File: config.mk
export PLATFORM = ihp-sg13g2
export DESIGN_NAME = mem_arbiter_flat
export DESIGN_NICKNAME = d
export VERILOG_FILES = /design/src/rtl/mem_arbiter_if.sv /design/src/rtl/mem_arbiter.sv /design/src/flat_wrapper.sv
export SDC_FILE = /design/constraint.sdc
export NUM_CORES = 1
export LEC_CHECK = 0
export ABC_CLOCK_PERIOD_IN_PS = 2400
export BUFFER_PORTS_ARGS = -buffer_cell sg13g2_buf_4
export CORE_UTILIZATION = 35
export DETAILED_ROUTE_END_ITERATION = 16
export PLACE_DENSITY = 0.76
export SYNTH_ARGS = -nofsm -noshare
export SYNTH_HDL_FRONTEND = slang
export SYNTH_SLANG_ARGS = --single-unit
File: constraint.sdc
create_clock -name clock -period 2.4 [get_ports clock]
set_input_delay 0.24 -clock clock [delete_from_list [all_inputs] [get_ports clock]]
set_output_delay 0.24 -clock clock [all_outputs]
set_load 0.05 [all_outputs]
File: src/rtl/mem_arbiter_if.sv
// Signal bundle between the memory arbiter, its two requesters and the shared memory port.
// The arbiter connects through master; the requesters/memory side through slave.
interface mem_arbiter_if #(
  parameter int unsigned ADDR_WIDTH = 32,
  parameter int unsigned DATA_WIDTH = 32
);
  logic                  if_req;
  logic [ADDR_WIDTH-1:0] if_addr;
  logic [1:0]            if_size;
  logic                  if_rvalid;
  logic [DATA_WIDTH-1:0] if_rdata;
  logic                  if_done;

  logic                  ls_req;
  logic [ADDR_WIDTH-1:0] ls_addr;
  logic [1:0]            ls_size;
  logic                  ls_rw;
  logic [DATA_WIDTH-1:0] ls_wdata;
  logic                  ls_wready;
  logic                  ls_rvalid;
  logic [DATA_WIDTH-1:0] ls_rdata;
  logic                  ls_done;

  logic [ADDR_WIDTH-1:0] mem_address;
  logic [DATA_WIDTH-1:0] mem_data_in;
  logic [1:0]            mem_access_size;
  logic                  mem_rw;
  logic                  mem_enable;
  logic                  mem_busy;
  logic [DATA_WIDTH-1:0] mem_data_out;

  modport master (
    input  if_req, if_addr, if_size,
    input  ls_req, ls_addr, ls_size, ls_rw, ls_wdata,
    input  mem_busy, mem_data_out,
    output if_rvalid, if_rdata, if_done,
    output ls_wready, ls_rvalid, ls_rdata, ls_done,
    output mem_address, mem_data_in, mem_access_size, mem_rw, mem_enable
  );

  modport slave (
    output if_req, if_addr, if_size,
    output ls_req, ls_addr, ls_size, ls_rw, ls_wdata,
    output mem_busy, mem_data_out,
    input  if_rvalid, if_rdata, if_done,
    input  ls_wready, ls_rvalid, ls_rdata, ls_done,
    input  mem_address, mem_data_in, mem_access_size, mem_rw, mem_enable
  );
endinterface

File: src/rtl/mem_arbiter.sv
// Round-robin arbiter between instruction fetch and load/store for one shared memory,
// issuing 1/4/8/16-word transactions as single-word beats.
module mem_arbiter #(
  parameter int unsigned ADDR_WIDTH   = 32,
  parameter int unsigned DATA_WIDTH   = 32,
  parameter int unsigned READ_LATENCY = 1
) (
  input logic           clock,
  input logic           reset,
  mem_arbiter_if.master bus
);
  localparam int unsigned BEAT_W = 4;

  typedef enum logic [1:0] {IDLE = 2'd0, BURST = 2'd1, DRAIN = 2'd2} state_t;
  typedef enum logic {OWN_IF = 1'b0, OWN_LS = 1'b1} owner_t;

  state_t                  state_q, state_d;
  owner_t                  owner_q, owner_d;
  owner_t                  last_grant_q, last_grant_d;
  logic [ADDR_WIDTH-1:0]   base_q, base_d;
  logic [BEAT_W-1:0]       last_beat_q, last_beat_d;
  logic [BEAT_W-1:0]       beat_q, beat_d;
  logic [BEAT_W-1:0]       rcnt_q, rcnt_d;
  logic                    rw_q, rw_d;
  logic [READ_LATENCY-1:0] rpipe_q, rpipe_d;

  function automatic logic [BEAT_W-1:0] last_beat_of(input logic [1:0] size);
    logic [BEAT_W-1:0] lb;
    unique case (size)
      2'b00:   lb = BEAT_W'(0);
      2'b01:   lb = BEAT_W'(3);
      2'b10:   lb = BEAT_W'(7);
      default: lb = BEAT_W'(15);
    endcase
    return lb;
  endfunction

  always_ff @(posedge clock) begin
    if (reset) begin
      state_q      <= IDLE;
      owner_q      <= OWN_IF;
      last_grant_q <= OWN_LS;
      base_q       <= '0;
      last_beat_q  <= '0;
      beat_q       <= '0;
      rcnt_q       <= '0;
      rw_q         <= 1'b0;
      rpipe_q      <= '0;
    end else begin
      state_q      <= state_d;
      owner_q      <= owner_d;
      last_grant_q <= last_grant_d;
      base_q       <= base_d;
      last_beat_q  <= last_beat_d;
      beat_q       <= beat_d;
      rcnt_q       <= rcnt_d;
      rw_q         <= rw_d;
      rpipe_q      <= rpipe_d;
    end
  end

  always_comb begin
    state_d      = state_q;
    owner_d      = owner_q;
    last_grant_d = last_grant_q;
    base_d       = base_q;
    last_beat_d  = last_beat_q;
    beat_d       = beat_q;
    rcnt_d       = rcnt_q;
    rw_d         = rw_q;
    rpipe_d      = rpipe_q << 1;

    bus.mem_enable      = 1'b0;
    bus.mem_rw          = 1'b0;
    bus.mem_address     = '0;
    bus.mem_data_in     = '0;
    bus.mem_access_size = 2'b00;
    bus.ls_wready       = 1'b0;
    bus.ls_rvalid       = 1'b0;
    bus.ls_rdata        = '0;
    bus.ls_done         = 1'b0;
    bus.if_rvalid       = 1'b0;
    bus.if_rdata        = '0;
    bus.if_done         = 1'b0;

    unique case (state_q)
      IDLE: begin
        // On a tie the requester that did not win last time is granted
        if (bus.if_req || bus.ls_req) begin
          owner_d      = (bus.if_req && (!bus.ls_req || last_grant_q == OWN_LS)) ? OWN_IF : OWN_LS;
          last_grant_d = owner_d;
          base_d       = ((owner_d == OWN_IF) ? bus.if_addr : bus.ls_addr) & ~ADDR_WIDTH'(3);
          last_beat_d  = last_beat_of((owner_d == OWN_IF) ? bus.if_size : bus.ls_size);
          rw_d         = (owner_d == OWN_IF) || bus.ls_rw;
          beat_d       = '0;
          rcnt_d       = '0;
          state_d      = BURST;
        end
      end
      BURST: begin
        bus.mem_enable  = 1'b1;
        bus.mem_rw      = rw_q;
        bus.mem_address = base_q + ADDR_WIDTH'({beat_q, 2'b00});
        bus.mem_data_in = rw_q ? '0 : bus.ls_wdata;
        if (!bus.mem_busy) begin
          beat_d = beat_q + BEAT_W'(1);
          if (rw_q) begin
            rpipe_d[0] = 1'b1;
            if (beat_q == last_beat_q) state_d = DRAIN;
          end else begin
            bus.ls_wready = 1'b1;
            if (beat_q == last_beat_q) begin
              bus.ls_done = 1'b1;
              state_d     = IDLE;
            end
          end
        end
      end
      DRAIN: state_d = state_q;
      default: state_d = IDLE;
    endcase

    // Read data returns a fixed latency after its accepted beat, even if later beats stall
    if (rpipe_q[READ_LATENCY-1]) begin
      rcnt_d = rcnt_q + BEAT_W'(1);
      if (owner_q == OWN_IF) begin
        bus.if_rvalid = 1'b1;
        bus.if_rdata  = bus.mem_data_out;
        bus.if_done   = (rcnt_q == last_beat_q);
      end else begin
        bus.ls_rvalid = 1'b1;
        bus.ls_rdata  = bus.mem_data_out;
        bus.ls_done   = (rcnt_q == last_beat_q);
      end
      if (rcnt_q == last_beat_q) state_d = IDLE;
    end

    if (reset) begin
      bus.mem_enable  = 1'b0;
      bus.mem_rw      = 1'b0;
      bus.mem_address = '0;
      bus.mem_data_in = '0;
      bus.ls_wready   = 1'b0;
      bus.ls_rvalid   = 1'b0;
      bus.ls_rdata    = '0;
      bus.ls_done     = 1'b0;
      bus.if_rvalid   = 1'b0;
      bus.if_rdata    = '0;
      bus.if_done     = 1'b0;
    end
  end
endmodule

File: src/flat_wrapper.sv
// flat-port wrapper written by rule: the top's interface ports become plain ports
module mem_arbiter_flat 
#(
  parameter int unsigned ADDR_WIDTH   = 32,
  parameter int unsigned DATA_WIDTH   = 32,
  parameter int unsigned READ_LATENCY = 1
)
  (clock, reset, bus_if_req, bus_if_addr, bus_if_size, bus_ls_req, bus_ls_addr, bus_ls_size, bus_ls_rw, bus_ls_wdata, bus_mem_busy, bus_mem_data_out, bus_if_rvalid, bus_if_rdata, bus_if_done, bus_ls_wready, bus_ls_rvalid, bus_ls_rdata, bus_ls_done, bus_mem_address, bus_mem_data_in, bus_mem_access_size, bus_mem_rw, bus_mem_enable);
  mem_arbiter_if #(.ADDR_WIDTH(ADDR_WIDTH), .DATA_WIDTH(DATA_WIDTH)) bus_i ();
  input logic clock;
  input logic reset;
  input wire logic [$bits(bus_i.if_req)-1:0] bus_if_req;
  input wire logic [$bits(bus_i.if_addr)-1:0] bus_if_addr;
  input wire logic [$bits(bus_i.if_size)-1:0] bus_if_size;
  input wire logic [$bits(bus_i.ls_req)-1:0] bus_ls_req;
  input wire logic [$bits(bus_i.ls_addr)-1:0] bus_ls_addr;
  input wire logic [$bits(bus_i.ls_size)-1:0] bus_ls_size;
  input wire logic [$bits(bus_i.ls_rw)-1:0] bus_ls_rw;
  input wire logic [$bits(bus_i.ls_wdata)-1:0] bus_ls_wdata;
  input wire logic [$bits(bus_i.mem_busy)-1:0] bus_mem_busy;
  input wire logic [$bits(bus_i.mem_data_out)-1:0] bus_mem_data_out;
  output wire logic [$bits(bus_i.if_rvalid)-1:0] bus_if_rvalid;
  output wire logic [$bits(bus_i.if_rdata)-1:0] bus_if_rdata;
  output wire logic [$bits(bus_i.if_done)-1:0] bus_if_done;
  output wire logic [$bits(bus_i.ls_wready)-1:0] bus_ls_wready;
  output wire logic [$bits(bus_i.ls_rvalid)-1:0] bus_ls_rvalid;
  output wire logic [$bits(bus_i.ls_rdata)-1:0] bus_ls_rdata;
  output wire logic [$bits(bus_i.ls_done)-1:0] bus_ls_done;
  output wire logic [$bits(bus_i.mem_address)-1:0] bus_mem_address;
  output wire logic [$bits(bus_i.mem_data_in)-1:0] bus_mem_data_in;
  output wire logic [$bits(bus_i.mem_access_size)-1:0] bus_mem_access_size;
  output wire logic [$bits(bus_i.mem_rw)-1:0] bus_mem_rw;
  output wire logic [$bits(bus_i.mem_enable)-1:0] bus_mem_enable;
  assign bus_i.if_req = bus_if_req;
  assign bus_i.if_addr = bus_if_addr;
  assign bus_i.if_size = bus_if_size;
  assign bus_i.ls_req = bus_ls_req;
  assign bus_i.ls_addr = bus_ls_addr;
  assign bus_i.ls_size = bus_ls_size;
  assign bus_i.ls_rw = bus_ls_rw;
  assign bus_i.ls_wdata = bus_ls_wdata;
  assign bus_i.mem_busy = bus_mem_busy;
  assign bus_i.mem_data_out = bus_mem_data_out;
  assign bus_if_rvalid = bus_i.if_rvalid;
  assign bus_if_rdata = bus_i.if_rdata;
  assign bus_if_done = bus_i.if_done;
  assign bus_ls_wready = bus_i.ls_wready;
  assign bus_ls_rvalid = bus_i.ls_rvalid;
  assign bus_ls_rdata = bus_i.ls_rdata;
  assign bus_ls_done = bus_i.ls_done;
  assign bus_mem_address = bus_i.mem_address;
  assign bus_mem_data_in = bus_i.mem_data_in;
  assign bus_mem_access_size = bus_i.mem_access_size;
  assign bus_mem_rw = bus_i.mem_rw;
  assign bus_mem_enable = bus_i.mem_enable;
  mem_arbiter #(.ADDR_WIDTH(ADDR_WIDTH), .DATA_WIDTH(DATA_WIDTH), .READ_LATENCY(READ_LATENCY)) u_core (.clock(clock), .reset(reset), .bus(bus_i));
endmodule
File: ihp-sg13g2_excerpts/config.mk
# Excerpt of ihp-sg13g2/config.mk
# A value set with ?= is a default, which the design's own settings replace.
export DONT_USE_CELLS += \
sg13g2_lgcp_1 \
sg13g2_sighold \
sg13g2_slgcp_1 \
sg13g2_dfrbp_2
export IO_PLACER_V ?= Metal2
export IO_PLACER_H ?= Metal3
export MIN_ROUTING_LAYER    ?= Metal2
export MAX_ROUTING_LAYER    ?= Metal5
File: ihp-sg13g2_excerpts/tech.lef
# Excerpt of ihp-sg13g2/lef/sg13g2_tech.lef
LAYER Metal2
  TYPE ROUTING ;
  DIRECTION VERTICAL ;
  PITCH 0.48 ;
  WIDTH 0.20 ;
END Metal2
LAYER Metal3
  TYPE ROUTING ;
  DIRECTION HORIZONTAL ;
  PITCH 0.42 ;
  WIDTH 0.20 ;
END Metal3
LAYER Metal4
  TYPE ROUTING ;
  DIRECTION VERTICAL ;
  PITCH 0.48 ;
  WIDTH 0.20 ;
END Metal4
LAYER Metal5
  TYPE ROUTING ;
  DIRECTION HORIZONTAL ;
  PITCH 0.42 ;
  WIDTH 0.20 ;
END Metal5
# Excerpt of ihp-sg13g2/lef/sg13g2_stdcell.lef
SITE CoreSite
  CLASS CORE ;
  SIZE 0.48 BY 3.78 ;
END CoreSite
File: ihp-sg13g2_excerpts/setRC.tcl
# Excerpt of ihp-sg13g2/setRC.tcl
# Resistance in kohm and capacitance in pF, per um of wire. Final timing uses extracted values instead.
set_layer_rc -layer Metal2 -resistance 2.53519E-03 -capacitance 1.69121E-04
set_layer_rc -layer Metal3 -resistance 1.54329E-03 -capacitance 1.82832E-04
set_layer_rc -layer Metal4 -resistance 6.31424E-04 -capacitance 1.66454E-04
set_layer_rc -layer Metal5 -resistance 6.84051E-04 -capacitance 8.57431E-05
set_wire_rc -signal -resistance 2.07259E-03 -capacitance 1.73072E-04
set_wire_rc -clock -resistance 2.48603E-03 -capacitance 1.44812E-04
File: ihp-sg13g2_excerpts/cells.lib
/* Excerpt of the cell library that the flow read, with its values unchanged. Cells: for some kinds
   of gate, the type with the most instances after synthesis of the first run. Some cells of the
   worst setup path after layout of the first run are included. Delay tables are given for some arcs
   of that path. Other cells, attributes and tables are omitted. */
/* ihp-sg13g2/lib/sg13g2_stdcell_typ_1p20V_25C.lib */
library (sg13g2_stdcell_typ_1p20V_25C) {
  delay_model : table_lookup;
  capacitive_load_unit (1,pf);
  leakage_power_unit : "1pW";
  time_unit : "1ns";
  voltage_unit : "1V";
  input_threshold_pct_fall : 50;
  input_threshold_pct_rise : 50;
  nom_temperature : 25;
  nom_voltage : 1.2;
  output_threshold_pct_fall : 50;
  output_threshold_pct_rise : 50;
  slew_lower_threshold_pct_fall : 20;
  slew_lower_threshold_pct_rise : 20;
  slew_upper_threshold_pct_fall : 80;
  slew_upper_threshold_pct_rise : 80;
  operating_conditions (sg13g2_stdcell_typ_1p20V_25C) {
    process : 1;
    temperature : 25;
    voltage : 1.2;
  }
  lu_table_template (TIMING_DELAY_7x7ds1) {
    variable_1 : input_net_transition;
    variable_2 : total_output_net_capacitance;
  }
  cell (sg13g2_and2_1) {
    area : 9.072;
    cell_leakage_power : 137.61;
    pin (X) {
      direction : "output";
      function : "(A*B)";
      max_capacitance : 0.3;
    }
    pin (A) {
      direction : "input";
      capacitance : 0.00254256;
    }
    pin (B) {
      direction : "input";
      capacitance : 0.00253612;
    }
  }
  cell (sg13g2_buf_1) {
    area : 7.2576;
    cell_leakage_power : 110.317;
    pin (X) {
      direction : "output";
      function : "A";
      max_capacitance : 0.3;
      timing () {
        related_pin : "A";
        timing_sense : positive_unate;
        timing_type : combinational;
        cell_fall (TIMING_DELAY_7x7ds1) {
          index_1 ("0.0186, 0.0966, 0.174, 0.3294, 0.6408, 1.263, 2.5074");
          index_2 ("0.001, 0.0234, 0.039, 0.0648, 0.108, 0.18, 0.3");
          values ( \
            "0.0526983, 0.107891, 0.142774, 0.200168, 0.296146, 0.455843, 0.722237", \
            "0.0854813, 0.142136, 0.177085, 0.234525, 0.330515, 0.491617, 0.756459", \
            "0.105421, 0.163464, 0.198522, 0.256115, 0.352066, 0.511884, 0.778005", \
            "0.132725, 0.194589, 0.229552, 0.287209, 0.383192, 0.54323, 0.809102", \
            "0.16867, 0.237272, 0.27227, 0.32979, 0.425438, 0.585066, 0.851331", \
            "0.212305, 0.292907, 0.329177, 0.387075, 0.482603, 0.641712, 0.908017", \
            "0.262584, 0.362418, 0.402889, 0.463657, 0.559591, 0.719389, 0.985341" \
          );
        }
      }
    }
    pin (A) {
      direction : "input";
      capacitance : 0.00226339;
    }
  }
  cell (sg13g2_dfrbpq_1) {
    area : 48.9888;
    cell_leakage_power : 510.516;
    pin (Q) {
      direction : "output";
      function : "IQ";
      max_capacitance : 0.3;
      timing () {
        related_pin : "CLK";
        timing_sense : non_unate;
        timing_type : rising_edge;
        cell_rise (TIMING_DELAY_7x7ds1) {
          index_1 ("0.0186, 0.0966, 0.174, 0.3294, 0.6408, 1.263, 2.5074");
          index_2 ("0.001, 0.0234, 0.039, 0.0648, 0.108, 0.18, 0.3");
          values ( \
            "0.156312, 0.221556, 0.264872, 0.336742, 0.456284, 0.655461, 0.98727", \
            "0.193883, 0.259702, 0.303134, 0.374646, 0.494267, 0.693571, 1.02603", \
            "0.219552, 0.28525, 0.328671, 0.400172, 0.519756, 0.718981, 1.05283", \
            "0.258003, 0.323679, 0.367198, 0.438686, 0.558207, 0.75734, 1.0894", \
            "0.313349, 0.378983, 0.422406, 0.494019, 0.613563, 0.812697, 1.14462", \
            "0.389671, 0.455303, 0.498808, 0.570266, 0.689911, 0.889149, 1.22102", \
            "0.492522, 0.55849, 0.601935, 0.673454, 0.793027, 0.992345, 1.32417" \
          );
        }
      }
    }
    pin (CLK) {
      direction : "input";
      capacitance : 0.00276968;
    }
    pin (D) {
      direction : "input";
      capacitance : 0.00141962;
    }
    pin (RESET_B) {
      direction : "input";
      capacitance : 0.00508666;
    }
    ff (IQ,IQN) {
      clear : "RESET_B'";
      clocked_on : "CLK";
      next_state : "D";
    }
  }
  cell (sg13g2_mux2_1) {
    area : 18.144;
    cell_leakage_power : 246.339;
    pin (X) {
      direction : "output";
      function : "(!S*A0)+(S*A1)";
      max_capacitance : 0.3;
    }
    pin (A0) {
      direction : "input";
      capacitance : 0.00278055;
    }
    pin (A1) {
      direction : "input";
      capacitance : 0.00288461;
    }
    pin (S) {
      direction : "input";
      capacitance : 0.00505031;
    }
  }
  cell (sg13g2_nor2_1) {
    area : 7.2576;
    cell_leakage_power : 82.9235;
    pin (Y) {
      direction : "output";
      function : "!(A+B)";
      max_capacitance : 0.3;
    }
    pin (A) {
      direction : "input";
      capacitance : 0.00304068;
    }
    pin (B) {
      direction : "input";
      capacitance : 0.00291906;
    }
  }
}
## Word level (Yosys, flattened, before mapping)

Index checks and enable logic that the tools add are counted.

| operators by class | value |
|---|---|
| $add $sub $neg | 3 |
| equality and inequality tests | 8 |
| muxes and demuxes | 53 |
| bitwise logic cells | 1 |
| reductions and logical operators | 14 |

Operators with widths:

| kind | number |
|---|---|
| $mux W32 | 12 |
| $add A32 B6 Y32 | 1 |
| $mux W1 | 26 |
| $mux W2 | 8 |
| $mux W4 | 4 |
| $pmux W4 S3 | 1 |
| $add A4 B1 Y4 const B | 2 |
| $eq A4 B4 Y1 | 2 |
| $pmux W4 S2 | 1 |
| $pmux W2 S3 | 1 |
| $reduce_bool A2 Y1 | 3 |
| $eq A2 B1 Y1 const B | 2 |
| $eq A2 B2 Y1 const B | 2 |
| $logic_not A2 Y1 | 2 |
| $reduce_and A2 Y1 | 2 |
| $logic_or A1 B1 Y1 | 3 |
| $reduce_and A3 Y1 | 1 |
| $reduce_or A3 Y1 | 1 |
| $ne A2 B1 Y1 const B | 1 |
| $ne A2 B2 Y1 const B | 1 |
| $logic_and A1 B1 Y1 | 1 |
| $logic_not A1 Y1 | 1 |
| $not A1 Y1 | 1 |

| storage, ports and cells | value |
|---|---|
| bits in registers | 48 |
| input port bits | 138 |
| output and inout bits | 137 |
| word-level logic and storage cells | 88 |

## Depth between registers and ports, before layout

Gate-level depths: netlist of the first run.

| logic depth | value |
|---|---|
| depth in word-level cells | 8 |
| depth in mapped cells | 8 |
| mapped depth without buffers | 6 |

## Least setup slack after synthesis of the first run

Ideal clock, no wire load.

| path | value |
|---|---|
| path kind | register -> output |
| start point | reg u_core.base_q[7] |
| end point | out bus_mem_address[27] |
| data arrival time | 1328 ps |
| data required time | 2160 ps |
| slack | 832 ps |
| stages on the path, launching flop included | 9 |
| buffers on the path | 3 |
| cells stage by stage | dfrbpq_1 > buf_8 > and4_1 > buf_4 > and4_1 > buf_2 > nand4_1 > or3_1 > a21oi_1 |

| on the way | value |
|---|---|
| cells in the longest elaborated chain, start to end | 3 |

RTL lines:

| element | line | text |
|---|---|---|
| from (decl) | mem_arbiter.sv:20 | `logic [ADDR_WIDTH-1:0] base_q, base_d;` |
| from (signal assigned) | mem_arbiter.sv:53 | `base_q <= base_d;` |
| $add A32 B6 Y32 | mem_arbiter.sv:103 | `bus.mem_address = base_q + ADDR_WIDTH'({beat_q, 2'b00});` |
| $mux W32 | mem_arbiter.sv:86 | `unique case (state_q)` |
| $mux W32 | mem_arbiter.sv:138 | `if (reset) begin` |
| to (decl) | flat_wrapper.sv:29 | `output wire logic [$bits(bus_i.mem_address)-1:0] bus_mem_address;` |

Every way passes these cells.

## Worst setup path in the final report of the first run

| path | value |
|---|---|
| start point | reg u_core.state_q[0] |
| end point | out bus_mem_address[23] |

| on the way | value |
|---|---|
| cells in the longest elaborated chain, start to end | 3 |

RTL lines:

| element | line | text |
|---|---|---|
| from (decl) | mem_arbiter.sv:17 | `state_t state_q, state_d;` |
| from (signal assigned) | mem_arbiter.sv:50 | `state_q <= state_d;` |
| $eq A2 B1 Y1 | mem_arbiter.sv:86 |  |
| $mux W32 | mem_arbiter.sv:86 |  |
| $mux W32 | mem_arbiter.sv:138 |  |

Every way passes these cells.

## Use of the excerpt's cells after synthesis of the first run

Instances and area:

| cell | number | area (um^2) |
|---|---|---|
| and2_1 | 111 | 1007.0 |
| nor2_1 | 104 | 754.8 |
| dfrbpq_1 | 47 | 2302.5 |
| mux2_1 | 37 | 671.3 |
| buf_1 | 35 | 254.0 |
| types not in the excerpt (31) | 247 | 2603.6 |
| all cells | 581 | 7593.2 |

## Slew, load and delay along the final worst setup path of the first run

Extracted parasitics: loads include the wires, and delays are computed at the effective capacitance, not at the whole load.

| launch | value |
|---|---|
| path kind | register -> output |
| clock arrival at the launching flip-flop | 0.1728 ns |

Arc by arc:

| cell | pins | edges | input wire delay (ns) | slew at the input (ns) | fanout | output load (pF) | cell delay (ns) | arrival at the output (ns) |
|---|---|---|---|---|---|---|---|---|
| dfrbpq_1 | CLK->Q | rise->rise | 0.0000 | 0.0294 | 4 | 0.0139 | 0.1991 | 0.3719 |
| nor2b_1 | B_N->Y | rise->rise | 0.0001 | 0.0650 | 3 | 0.0131 | 0.1630 | 0.5350 |
| nand2b_1 | B->Y | rise->fall | 0.0001 | 0.1266 | 8 | 0.0431 | 0.2625 | 0.7976 |
| buf_1 | A->X | fall->fall | 0.0004 | 0.2546 | 8 | 0.0334 | 0.2018 | 0.9999 |
| buf_1 | A->X | fall->fall | 0.0002 | 0.1108 | 8 | 0.0384 | 0.1791 | 1.1792 |
| buf_1 | A->X | fall->fall | 0.0006 | 0.1246 | 8 | 0.0394 | 0.1848 | 1.3647 |
| nor2_1 | B->Y | fall->rise | 0.0012 | 0.1274 | 1 | 0.0038 | 0.0825 | 1.4484 |
| mux2_1 | A0->X | rise->rise | 0.0000 | 0.0681 | 1 | 0.0045 | 0.1109 | 1.5593 |
| buf_4 | A->X | rise->rise | 0.0000 | 0.0370 | 1 | 0.0544 | 0.1237 | 1.6830 |

| at the end point | value |
|---|---|
| data arrival time | 1.6842 ns |
| data required time | 2.1600 ns |
| slack | 0.4758 ns |

==> flow_metrics.env, run 1 <==
export IMPL_outcome="completed"
export IMPL_ant_nets=0
export IMPL_die_area_mm2=0.0332
export IMPL_worstMarginPinSlew_ns=0.365
export IMPL_gp_congestion=0.528
export IMPL_antenna_found_initial=0
export IMPL_wl_per_cell_um=25.3
export IMPL_drc=0
export IMPL_arrival_ns=1.68
export IMPL_drv_slew=0
export IMPL_fmax_ghz=0.520
export IMPL_relSlewSlack=0.854
export IMPL_synth_distinct_cells=36
export IMPL_critPathKind="reg2out"
export IMPL_layout_commonest_cell="buf_4"
export IMPL_numPortBuffers=266
export IMPL_highest_layer="Metal4"
export IMPL_cap_viol_max_count=0
export IMPL_htree_levels=3
export IMPL_antenna_cells=0
export IMPL_nFillCells=1254
export IMPL_ys_warnings_count=1
export IMPL_fin_skew_ns=0.00375
export IMPL_root_buffer="buf_8"
export IMPL_cts_resized=0
export IMPL_clockBufferDepth=2
export IMPL_boundaryPins=275
export IMPL_tritoncts="built"
export IMPL_cts_setup_buffers=0
export IMPL_cts_made_buffers=9
export IMPL_power_density_mw_per_mm2=190
export IMPL_fin_crit_ns=1.92
export IMPL_synth_top_flop_cell="dfrbpq_1"
export IMPL_rsz0062_at_grt="no"
export IMPL_grt_overflow=0
export IMPL_leakage_uw=0.661
export IMPL_via_count=4637
export IMPL_hold_viol_final=0
export IMPL_end_kind="output port"
export IMPL_crit_path_start_kind="flop"
export IMPL_fin_crit_sh=0.802
export IMPL_gr_usage_all_layers=0.0906
export IMPL_setup_viol=0
export IMPL_synth_area_mm2=0.00759
export IMPL_initial_core_util=0.360
export IMPL_dr_pass1_iters=4
export IMPL_metal4WireLength_um=595
export IMPL_nNetsFinal=1039
export IMPL_dp_hpwl_um=20200
export IMPL_r2r_cells=6
export IMPL_cp_max_fo=8
export IMPL_num_rows=38
export IMPL_holdBufCountCts=0
export IMPL_drv_fanout=0
export IMPL_grt_pass1_wl_um=34100
export IMPL_grt_max_degree=9
export IMPL_drt_total_wl_um=22800
export IMPL_drive_above_1_share=0.313
export IMPL_final_cell_mix="266 x buf_4, 111 x and2_1, 104 x nor2_1"
export IMPL_avgSynthCellArea_um2=13.1
export IMPL_whs_ns=0.219
export IMPL_well_tap_count=0
export IMPL_viasPerCell=5.15
export IMPL_dieWidth_um=182
export IMPL_clk_pin_slew_ns=0.03
export IMPL_syn_inst=581
export IMPL_clock_latency_ns=0.18
export IMPL_min_path_type="in2reg"
export IMPL_die_h_um=182
export IMPL_core_area_mm2=0.0211
export IMPL_cts_sinks=47
export IMPL_route_metal3_wl_um=8940
export IMPL_seq_area_frac_synth=0.303
export IMPL_first_iter_violations=155
export IMPL_drt_metal2_wl_um=13300
export IMPL_vdd_ir_drop_max_mv=2.41
export IMPL_synth_seq_cells=47
export IMPL_grt_pass1_vias=4771
export IMPL_area_growth_pct=56.0
export IMPL_hold_depth=2
export IMPL_cp_required_ns=2.16
export IMPL_finalSetupTns_ns=0
[final timing paths]
kind / start / endpoint / slack (ns)
max reg2reg: u_core.state_q[1] / u_core.base_q[28] / 1.06
min reg2reg: u_core.rcnt_q[1] / u_core.rcnt_q[1] / 0.33
min: bus_mem_busy / u_core.rpipe_q / 0.22
max: u_core.state_q[0] / bus_mem_address[23] / 0.48
[area by class of cell]
type | instances | area [um^2] | share of cell area
tie cells | 51 | 370 | 0.0313
flip-flops and latches | 47 | 2300 | 0.194
clock buffers | 9 | 212 | 0.0179
clock inverters | 1 | 5.44 | 0.000460
repair buffers | 317 | 4230 | 0.357
multi-input cells | 462 | 4650 | 0.393
inverters | 13 | 70.8 | 0.00597
[where the power goes]
part	total [uW]	switching, uW	internal, uW
combinational	566	290	276
clock	475	198	277
sequential	1210	59.9	1150
total	2250	548	1700
[state kept, by name (all words and copies together), names as in the netlist]
register and flops:
u_core.base_q 30, u_core.rcnt_q 4, u_core.state_q 2, u_core.last_beat_q 3, u_core.rpipe_q 1, u_core.rw_q 1, u_core.beat_q 4, u_core.last_grant_q 1
u_core.owner_q 1
[metal layers]
| layer | global-route usage | vias up |
|---|---|---|
| Metal5 | 0 | - |
| Metal4 | 0 | 0 |
| Metal3 | 0.131 | 82 |
| Metal2 | 0.244 | 2005 |
| Metal1 | - | 2550 |
[critical path: stages (launching register included)]
cell and delay, ns:
dfrbpq_1 0.20, nor2b_1 0.16, nand2b_1 0.26, buf_1 0.20, buf_1 0.18, buf_1 0.18, nor2_1 0.08, mux2_1 0.11
buf_4 0.12
[synth_stat cells (3+ instances only)]
master,number,area share
nand2_1,12,0.011
or3_1,8,0.013
inv_1,13,0.0093
nor3_1,47,0.056
mux2_1,37,0.088
nand3_1,16,0.019
buf_4,8,0.015
xor2_1,4,0.0076
o21ai_1,14,0.017
nand4_1,11,0.016
xnor2_1,16,0.031
dfrbpq_1,47,0.30
a221oi_1,4,0.0076
a21o_1,10,0.017
buf_8,4,0.012
and2_1,111,0.13
a21oi_1,25,0.030
and4_1,9,0.017
nor4_1,3,0.0043
and3_1,3,0.0050
nor2_1,104,0.099
nor2b_1,6,0.0072
buf_1,35,0.033
nand2b_1,8,0.0096
buf_2,10,0.012
[logic make-up after synthesis]
group / after synthesis / share of synthesized area
DFF: 47 / 0.303
xor gates and xnor gates: 20 / 0.0382
buffers and inverters: 70 / 0.0824
other: 2 / 0.00191
muxes: 37 / 0.0884
AOI/OAI and AO/OA: 56 / 0.0757
and+or+nand+nor: 349 / 0.410
[through the flow]
stage / total power [uW] / area, um^2 / setup slack [ns] / cells / util
floorplan: 1540 / 7950 / 0.833 / 630 / -
global placement: 1780 / 11600 / 0.691 / 890 / 0.551
detailed placement: 1790 / 11600 / 0.683 / 890 / 0.551
CTS: 2260 / 11800 / 0.482 / 900 / 0.561
global route: 2350 / 11800 / 0.318 / 900 / 0.561
finish: 2250 / 11800 / 0.476 / 900 / 0.561
(Power assumes the default switching activity.)
==> inputs of run 2 (changes only) <==
--- a/config.mk
+++ b/config.mk
@@ -5,11 +5,12 @@
 export SDC_FILE = /design/constraint.sdc
 export NUM_CORES = 1
 export LEC_CHECK = 0
-export ABC_CLOCK_PERIOD_IN_PS = 2400
+export ABC_AREA = 1
+export ABC_CLOCK_PERIOD_IN_PS = 1800
 export BUFFER_PORTS_ARGS = -buffer_cell sg13g2_buf_4
 export CORE_UTILIZATION = 35
 export DETAILED_ROUTE_END_ITERATION = 16
-export PLACE_DENSITY = 0.76
+export PLACE_DENSITY = 0.79
 export SYNTH_ARGS = -nofsm -noshare
 export SYNTH_HDL_FRONTEND = slang
 export SYNTH_SLANG_ARGS = --single-unit
==> constraint.sdc (replaced) <==
create_clock -name clock -period 1.8 [get_ports clock]
set_input_delay 0.18 -clock clock [delete_from_list [all_inputs] [get_ports clock]]
set_output_delay 0.18 -clock clock [all_outputs]
set_load 0.05 [all_outputs]
==> flow_metrics.env, run 2 <==
export IMPL_gr_usage_all_layers=0.104
export IMPL_drive_above_1_share=0.364
export IMPL_cts_made_buffers=9
export IMPL_hold_viol_final=0
export IMPL_initial_core_util=0.361
export IMPL_synth_distinct_cells=27
export IMPL_min_path_type="in2reg"
export IMPL_core_area_mm2=0.0179
export IMPL_leakage_uw=0.494
export IMPL_gp_congestion=0.570
export IMPL_metal4WireLength_um=599
export IMPL_syn_inst=567
export IMPL_num_rows=35
export IMPL_seq_area_frac_synth=0.356
export IMPL_timing_critical_path_slowest_cell_delay_ns=0.19
export IMPL_crit_path_start_kind="flop"
export IMPL_end_kind="output port"
export IMPL_drv_fanout=0
export IMPL_route_metal3_wl_um=10500
export IMPL_synth_top_flop_cell="dfrbpq_1"
export IMPL_arrival_ns=2.04
export IMPL_avgSynthCellArea_um2=11.4
export IMPL_die_area_mm2=0.0292
export IMPL_violations="setup timing"
export IMPL_whs_ns=0.0869
export IMPL_viasPerCell=5.01
export IMPL_antenna_cells=0
export IMPL_worst_slack_ns=-0.424
export IMPL_well_tap_count=0
export IMPL_htree_levels=3
export IMPL_critPathKind="reg2out"
export IMPL_place_ws_ns=-0.156
export IMPL_dp_hpwl_um=19800
export IMPL_synth_area_mm2=0.00647
export IMPL_fin_skew_ns=0.00723
export IMPL_ys_warnings_count=1
export IMPL_dr_pass1_iters=4
export IMPL_cp_required_ns=1.62
export IMPL_synth_commonest_cells="120 x nor2_1, 85 x inv_1, 59 x o21ai_1, 47 x dfrbpq_1, 40 x nand2_1"
export IMPL_grt_overflow=0
export IMPL_max_flop_register="u_core.base_q"
export IMPL_ff2ff_setup_slack_ns=0.43
export IMPL_clockBufferDepth=2
export IMPL_gr_usage_metal2=0.264
export IMPL_clk_pin_slew_ns=0.05
export IMPL_crit_family="simple AND/OR/NAND/NOR gates"
export IMPL_nNetsFinal=1100
export IMPL_grt_max_degree=9
export IMPL_first_iter_violations=298
export IMPL_die_h_um=171
export IMPL_via_count=4810
export IMPL_finalSetupTns_ns=-6.08
export IMPL_grt_pass1_vias=4848
export IMPL_grt_busiest_layer="Metal2"
export IMPL_fin_crit_sh=1.24
export IMPL_synth_area_top_cells="dfrbpq_1 36%, nor2_1 13%, o21ai_1 8.3%"
export IMPL_fin_util=0.657
export IMPL_fin_crit_ns=2.22
export IMPL_cp_max_fo=3
export IMPL_worstMarginPinSlew_ns=0.457
export IMPL_ant_nets=0
export IMPL_cts_sinks=47
export IMPL_yosysMostFrequentCell="nor2_1"
export IMPL_dieWidth_um=171
export IMPL_finalPower_uw=2770
export IMPL_antenna_found_initial=0
export IMPL_relSlewSlack=0.818
export IMPL_drt_metal2_wl_um=12300
export IMPL_largest_reg_flops=30
export IMPL_numPortBuffers=266
export IMPL_slowest_stage="dfrbpq_2"
export IMPL_yosys_area_top_type="dfrbpq_1"
export IMPL_outcome="finished with violations"
export IMPL_tritoncts="built"
export IMPL_drc=0
export IMPL_area_growth_pct=81.8
export IMPL_final_cell_mix="258 x buf_4, 104 x nor2_1, 89 x buf_1"
export IMPL_cap_viol_max_count=0
export IMPL_layout_commonest_cell="buf_4"
export IMPL_grt_pass1_wl_um=34400
export IMPL_grtUsagemetal4=0.00171
export IMPL_synth_top_area_frac=0.356
export IMPL_drt_total_wl_um=23400
export IMPL_reg_top3="u_core.base_q (30), u_core.beat_q (4), u_core.rcnt_q (4)"
export IMPL_setup_viol=20
export IMPL_power_density_mw_per_mm2=235
export IMPL_wl_per_cell_um=24.3
export IMPL_fmax_ghz=0.450
export IMPL_synth_seq_cells=47
export IMPL_grt_util_metal3=0.161
export IMPL_critical_path_cell_chain="nand2_2 -> o21ai_1 -> nand2_2 -> nand2_2 -> nand4_1 -> nor3_2 -> nand4_1 -> nor3_2 -> nand4_1 -> buf_4 -> buf_1 -> nor2_2 -> buf_2 -> nor2_2 -> nor3_2 -> buf_8"
export IMPL_path_buf_inv=4
export IMPL_clock_latency_ns=0.24
export IMPL_boundaryPins=275
export IMPL_drv_slew=0
export IMPL_vdd_ir_drop_max_mv=2.72
export IMPL_rsz0062_at_grt="yes"
export IMPL_root_buffer="buf_4"
## run 2: cell count changes in the layout (fill, tap and decap cells not counted), sizes merged, moves of 14 or more
cell,change
buf,+49
and2,-111
mux2,-36
nor2,+14
nand2b,+30
nor3,-14
xnor2,-15
nor2b,+30
o21ai,+45
inv,+72
nand2,+32
## run 2: report_power, final
| part | internal (uW) | total (uW) | switching, uW |
|---|---|---|---|
| Sequential | 1530 | 1580 | 49.3 |
| Combinational | 352 | 771 | 419 |
| Clock | 185 | 411 | 225 |
| Total | 2070 | 2770 | 693 |
## run 2: layout make-up
cell class	count	area (um^2)
Tie cell	51	370
Timing Repair Buffer	366	4790
Clock buffer	9	131
Multi-Input combinational cell	402	3680
Inverter	85	475
Fill cell	901	6150
Clock inverter	1	5.44
Sequential cell	47	2310
## run 2: through the flow
stage          area [um^2]  instances
2_1_floorplan         6950        616
3_3_place_gp         11100        929
3_5_place_dp         11100        929
4_1_cts              11700        966
5_1_grt              11800        961
6_report             11800        961
## run 2: worst paths after layout
path	start	end	cells past startpoint
hold reg to reg	u_core.rcnt_q[0]	u_core.rcnt_q[0]	1
setup / recovery	u_core.base_q[2]	bus_mem_address[24]	16
setup reg to reg	u_core.state_q[1]	u_core.base_q[15]	6
hold / removal	bus_mem_busy	u_core.rpipe_q	2
## run 2: cell families (layout without fill, tap and decap cells)
logic type             after synthesis  in the layout  synth area share
AO/OA/AOI/OAI                       91             91             0.129
XOR/XNOR                             5              5            0.0112
buffers and inverters              116            461             0.109
flip-flops                          47             47             0.356
multiplexers                         1              1           0.00280
other                                2             51           0.00224
AND/OR/NAND/NOR                    305            305             0.390
## run 2: repair_timing
action | CTS | global route
hold endpoints to repair | 0 | 0
setup buffers | 27 | 9
hold buffers | 0 | 0
gates resized for setup | 37 | 30
endpoints found under the setup margin | 27 | 41
pin swaps | 9 | 12
## run 2: routing by layer
metal | part of all wire | vias up
Metal1 | - | 2546
Metal2 | 0.53 | 2163
Metal3 | 0.45 | 101
Metal4 | 0.026 | 0
Metal5 | 0 | -
==> inputs of run 3 (changes only) <==
--- a/config.mk
+++ b/config.mk
@@ -8,9 +8,9 @@
 export ABC_AREA = 1
 export ABC_CLOCK_PERIOD_IN_PS = 1800
 export BUFFER_PORTS_ARGS = -buffer_cell sg13g2_buf_4
-export CORE_UTILIZATION = 35
+export CORE_UTILIZATION = 40
 export DETAILED_ROUTE_END_ITERATION = 16
-export PLACE_DENSITY = 0.79
+export PLACE_DENSITY = 0.87
 export SYNTH_ARGS = -nofsm -noshare
 export SYNTH_HDL_FRONTEND = slang
 export SYNTH_SLANG_ARGS = --single-unit
==> flow_metrics.env, run 3 (synthesis gave the netlist of run 2 again) <==
export IMPL_boundaryPins=275
export IMPL_drv_fanout=0
export IMPL_vdd_ir_drop_max_mv=3.70
export IMPL_nNetsFinal=1092
export IMPL_p_int_uw=2070
export IMPL_rsz0062_at_grt="yes"
export IMPL_area_growth_pct=81.4
export IMPL_grt_pass1_wl_um=34600
export IMPL_clk_pin_slew_ns=0.04
export IMPL_core_area_mm2=0.0158
export IMPL_fmax_ghz=0.435
export IMPL_r2r_cells=6
export IMPL_violations="setup timing"
export IMPL_cts_made_buffers=9
export IMPL_cap_viol_max_count=0
export IMPL_first_iter_violations=266
export IMPL_arrival_ns=2.12
export IMPL_reg_top3="u_core.base_q (30), u_core.beat_q (4), u_core.rcnt_q (4)"
export IMPL_hold_viol_final=0
export IMPL_outcome="finished with violations"
export IMPL_register_area_mm2=0.00231
export IMPL_viasPerCell=5.01
export IMPL_crit_path_start_kind="flop"
export IMPL_whs_endpoint="u_core.rpipe_q"
export IMPL_antenna_cells=0
export IMPL_tritoncts="built"
export IMPL_antenna_found_initial=0
export IMPL_dieWidth_um=162
export IMPL_min_path_type="in2reg"
export IMPL_relSlewSlack=0.857
export IMPL_nFillCells=714
export IMPL_gp_congestion=0.569
export IMPL_stdcell_area_mm2=0.0117
export IMPL_cts_sinks=47
export IMPL_end_kind="output port"
export IMPL_clkPwrFrac=0.147
export IMPL_worst_slack_ns=-0.501
export IMPL_worstHoldStart="bus_mem_busy"
export IMPL_worstMarginPinSlew_ns=0.359
export IMPL_dr_pass1_iters=4
export IMPL_die_area_mm2=0.0263
export IMPL_max_flop_register="u_core.base_q"
export IMPL_hold_depth=2
export IMPL_well_tap_count=0
export IMPL_swShare=0.249
export IMPL_power_density_mw_per_mm2=235
export IMPL_gr_usage_all_layers=0.116
export IMPL_cp_max_fo=3
export IMPL_fin_skew_ns=0.00389
export IMPL_clockBufferDepth=2
export IMPL_grt_max_degree=9
export IMPL_fin_util=0.743
export IMPL_htree_levels=3
export IMPL_root_buffer="buf_4"
export IMPL_ant_nets=0
export IMPL_multiInputGateArea_mm2=0.00369
export IMPL_drc=0
export IMPL_dp_hpwl_um=19600
export IMPL_cp_required_ns=1.62
export IMPL_clock_latency_ns=0.23
export IMPL_critPathKind="reg2out"
export IMPL_layout_commonest_cell="buf_4"
export IMPL_fin_crit_ns=2.30
export IMPL_fin_crit_sh=1.28
export IMPL_dpl_instance_area_mm2=0.0111
export IMPL_largest_reg_flops=30
export IMPL_initial_core_util=0.409
export IMPL_p_sw_uw=689
export IMPL_setup_viol=20
export IMPL_regToRegStartpoint="u_core.state_q[1]"
export IMPL_drt_total_wl_um=23200
export IMPL_wl_per_cell_um=24.4
export IMPL_seq_power_share=0.573
export IMPL_die_h_um=162
export IMPL_numPortBuffers=266
export IMPL_final_cell_mix="254 x buf_4, 106 x nor2_1, 81 x inv_1"
export IMPL_grt_overflow=0
export IMPL_drive_above_1_share=0.369
export IMPL_comb_power_share=0.280
export IMPL_drv_slew=0
export IMPL_ff2ff_setup_slack_ns=0.53
export IMPL_num_rows=33
export IMPL_grt_pass1_vias=4807
export IMPL_via_count=4779
export IMPL_leakage_uw=0.373
export IMPL_rr_endpoint="u_core.base_q[30]"
==> run 3: cell types whose count changed in the layout (fill, tap and decap cells not counted), sizes merged <==
cell / delta
buf: -8
==> run 3: worst max-delay path by stage <==
stage / start / end / slack (ns) / cells after the start
floorplan: u_core.beat_q[0] / bus_mem_address[27] / -0.41 / 15
global placement: u_core.base_q[2] / bus_mem_address[29] / -0.14 / 16
detailed placement: u_core.beat_q[1] / bus_mem_address[29] / -0.19 / 16
CTS: u_core.beat_q[0] / bus_mem_address[29] / -0.43 / 16
global route: u_core.beat_q[0] / bus_mem_address[29] / -0.73 / 16
finish: u_core.beat_q[0] / bus_mem_address[25] / -0.50 / 15
==> run 3: timing repair <==
action                                  in CTS  in global routing
hold endpoints to repair                     0                  0
resized for setup                           20                 47
setup buffers                               20                 13
pin swaps                                    5                 12
endpoints found under the setup margin      22                 43
hold buffers                                 0                  0
==> run 3: power by group through the flow <==
stage	logic, uW	clock network, uW	registers (uW)
final	772	406	1580
after global routing	836	455	1590
after CTS	742	414	1580
after detailed placement	725	0	1590
after global placement	706	0	1590
after floorplan	402	0	1580
==> run 3: worst max-delay path, cell delays in order, from the launching register on <==
cell,delay [ns]
dfrbpq_2,0.20
nand2_2,0.05
o21ai_1,0.15
nand2_2,0.09
nand2_2,0.05
nand4_1,0.14
nor3_2,0.12
nand4_1,0.18
nor3_2,0.14
nand4_1,0.13
buf_2,0.12
buf_1,0.10
nor3_2,0.13
nor2_2,0.05
nor3_2,0.12
buf_8,0.12
==> run 3: cell type report <==
| cell class | count | area share |
|---|---|---|
| inverters | 85 | 0.0402 |
| flip-flops and latches | 47 | 0.197 |
| tie cells | 51 | 0.0315 |
| clock buffers | 9 | 0.0111 |
| multi-input cells | 402 | 0.315 |
| repair buffers | 358 | 0.406 |
| clock inverters | 1 | 0.000464 |
==> run 3: stage by stage <==
stage	power, uW	setup slack (ns)	TNS (ns)	hold slack [ns]	cells
floorplan	1980	-0.407	-3.55	0.238	616
global placement	2290	-0.137	-0.947	0.291	924
detailed placement	2320	-0.194	-1.83	0.296	924
CTS	2730	-0.430	-5.75	0.0808	953
global route	2880	-0.726	-11.00	0.0728	953
finish	2760	-0.501	-7.19	0.0905	953
==> run 3: metal layers <==
layer   track usage  vias up  routed length, um
Metal2        0.291     2133              12300
Metal5            0        -                  0
Metal1            -     2530                  -
Metal4     0.000863        0                574
Metal3        0.183      116              10300
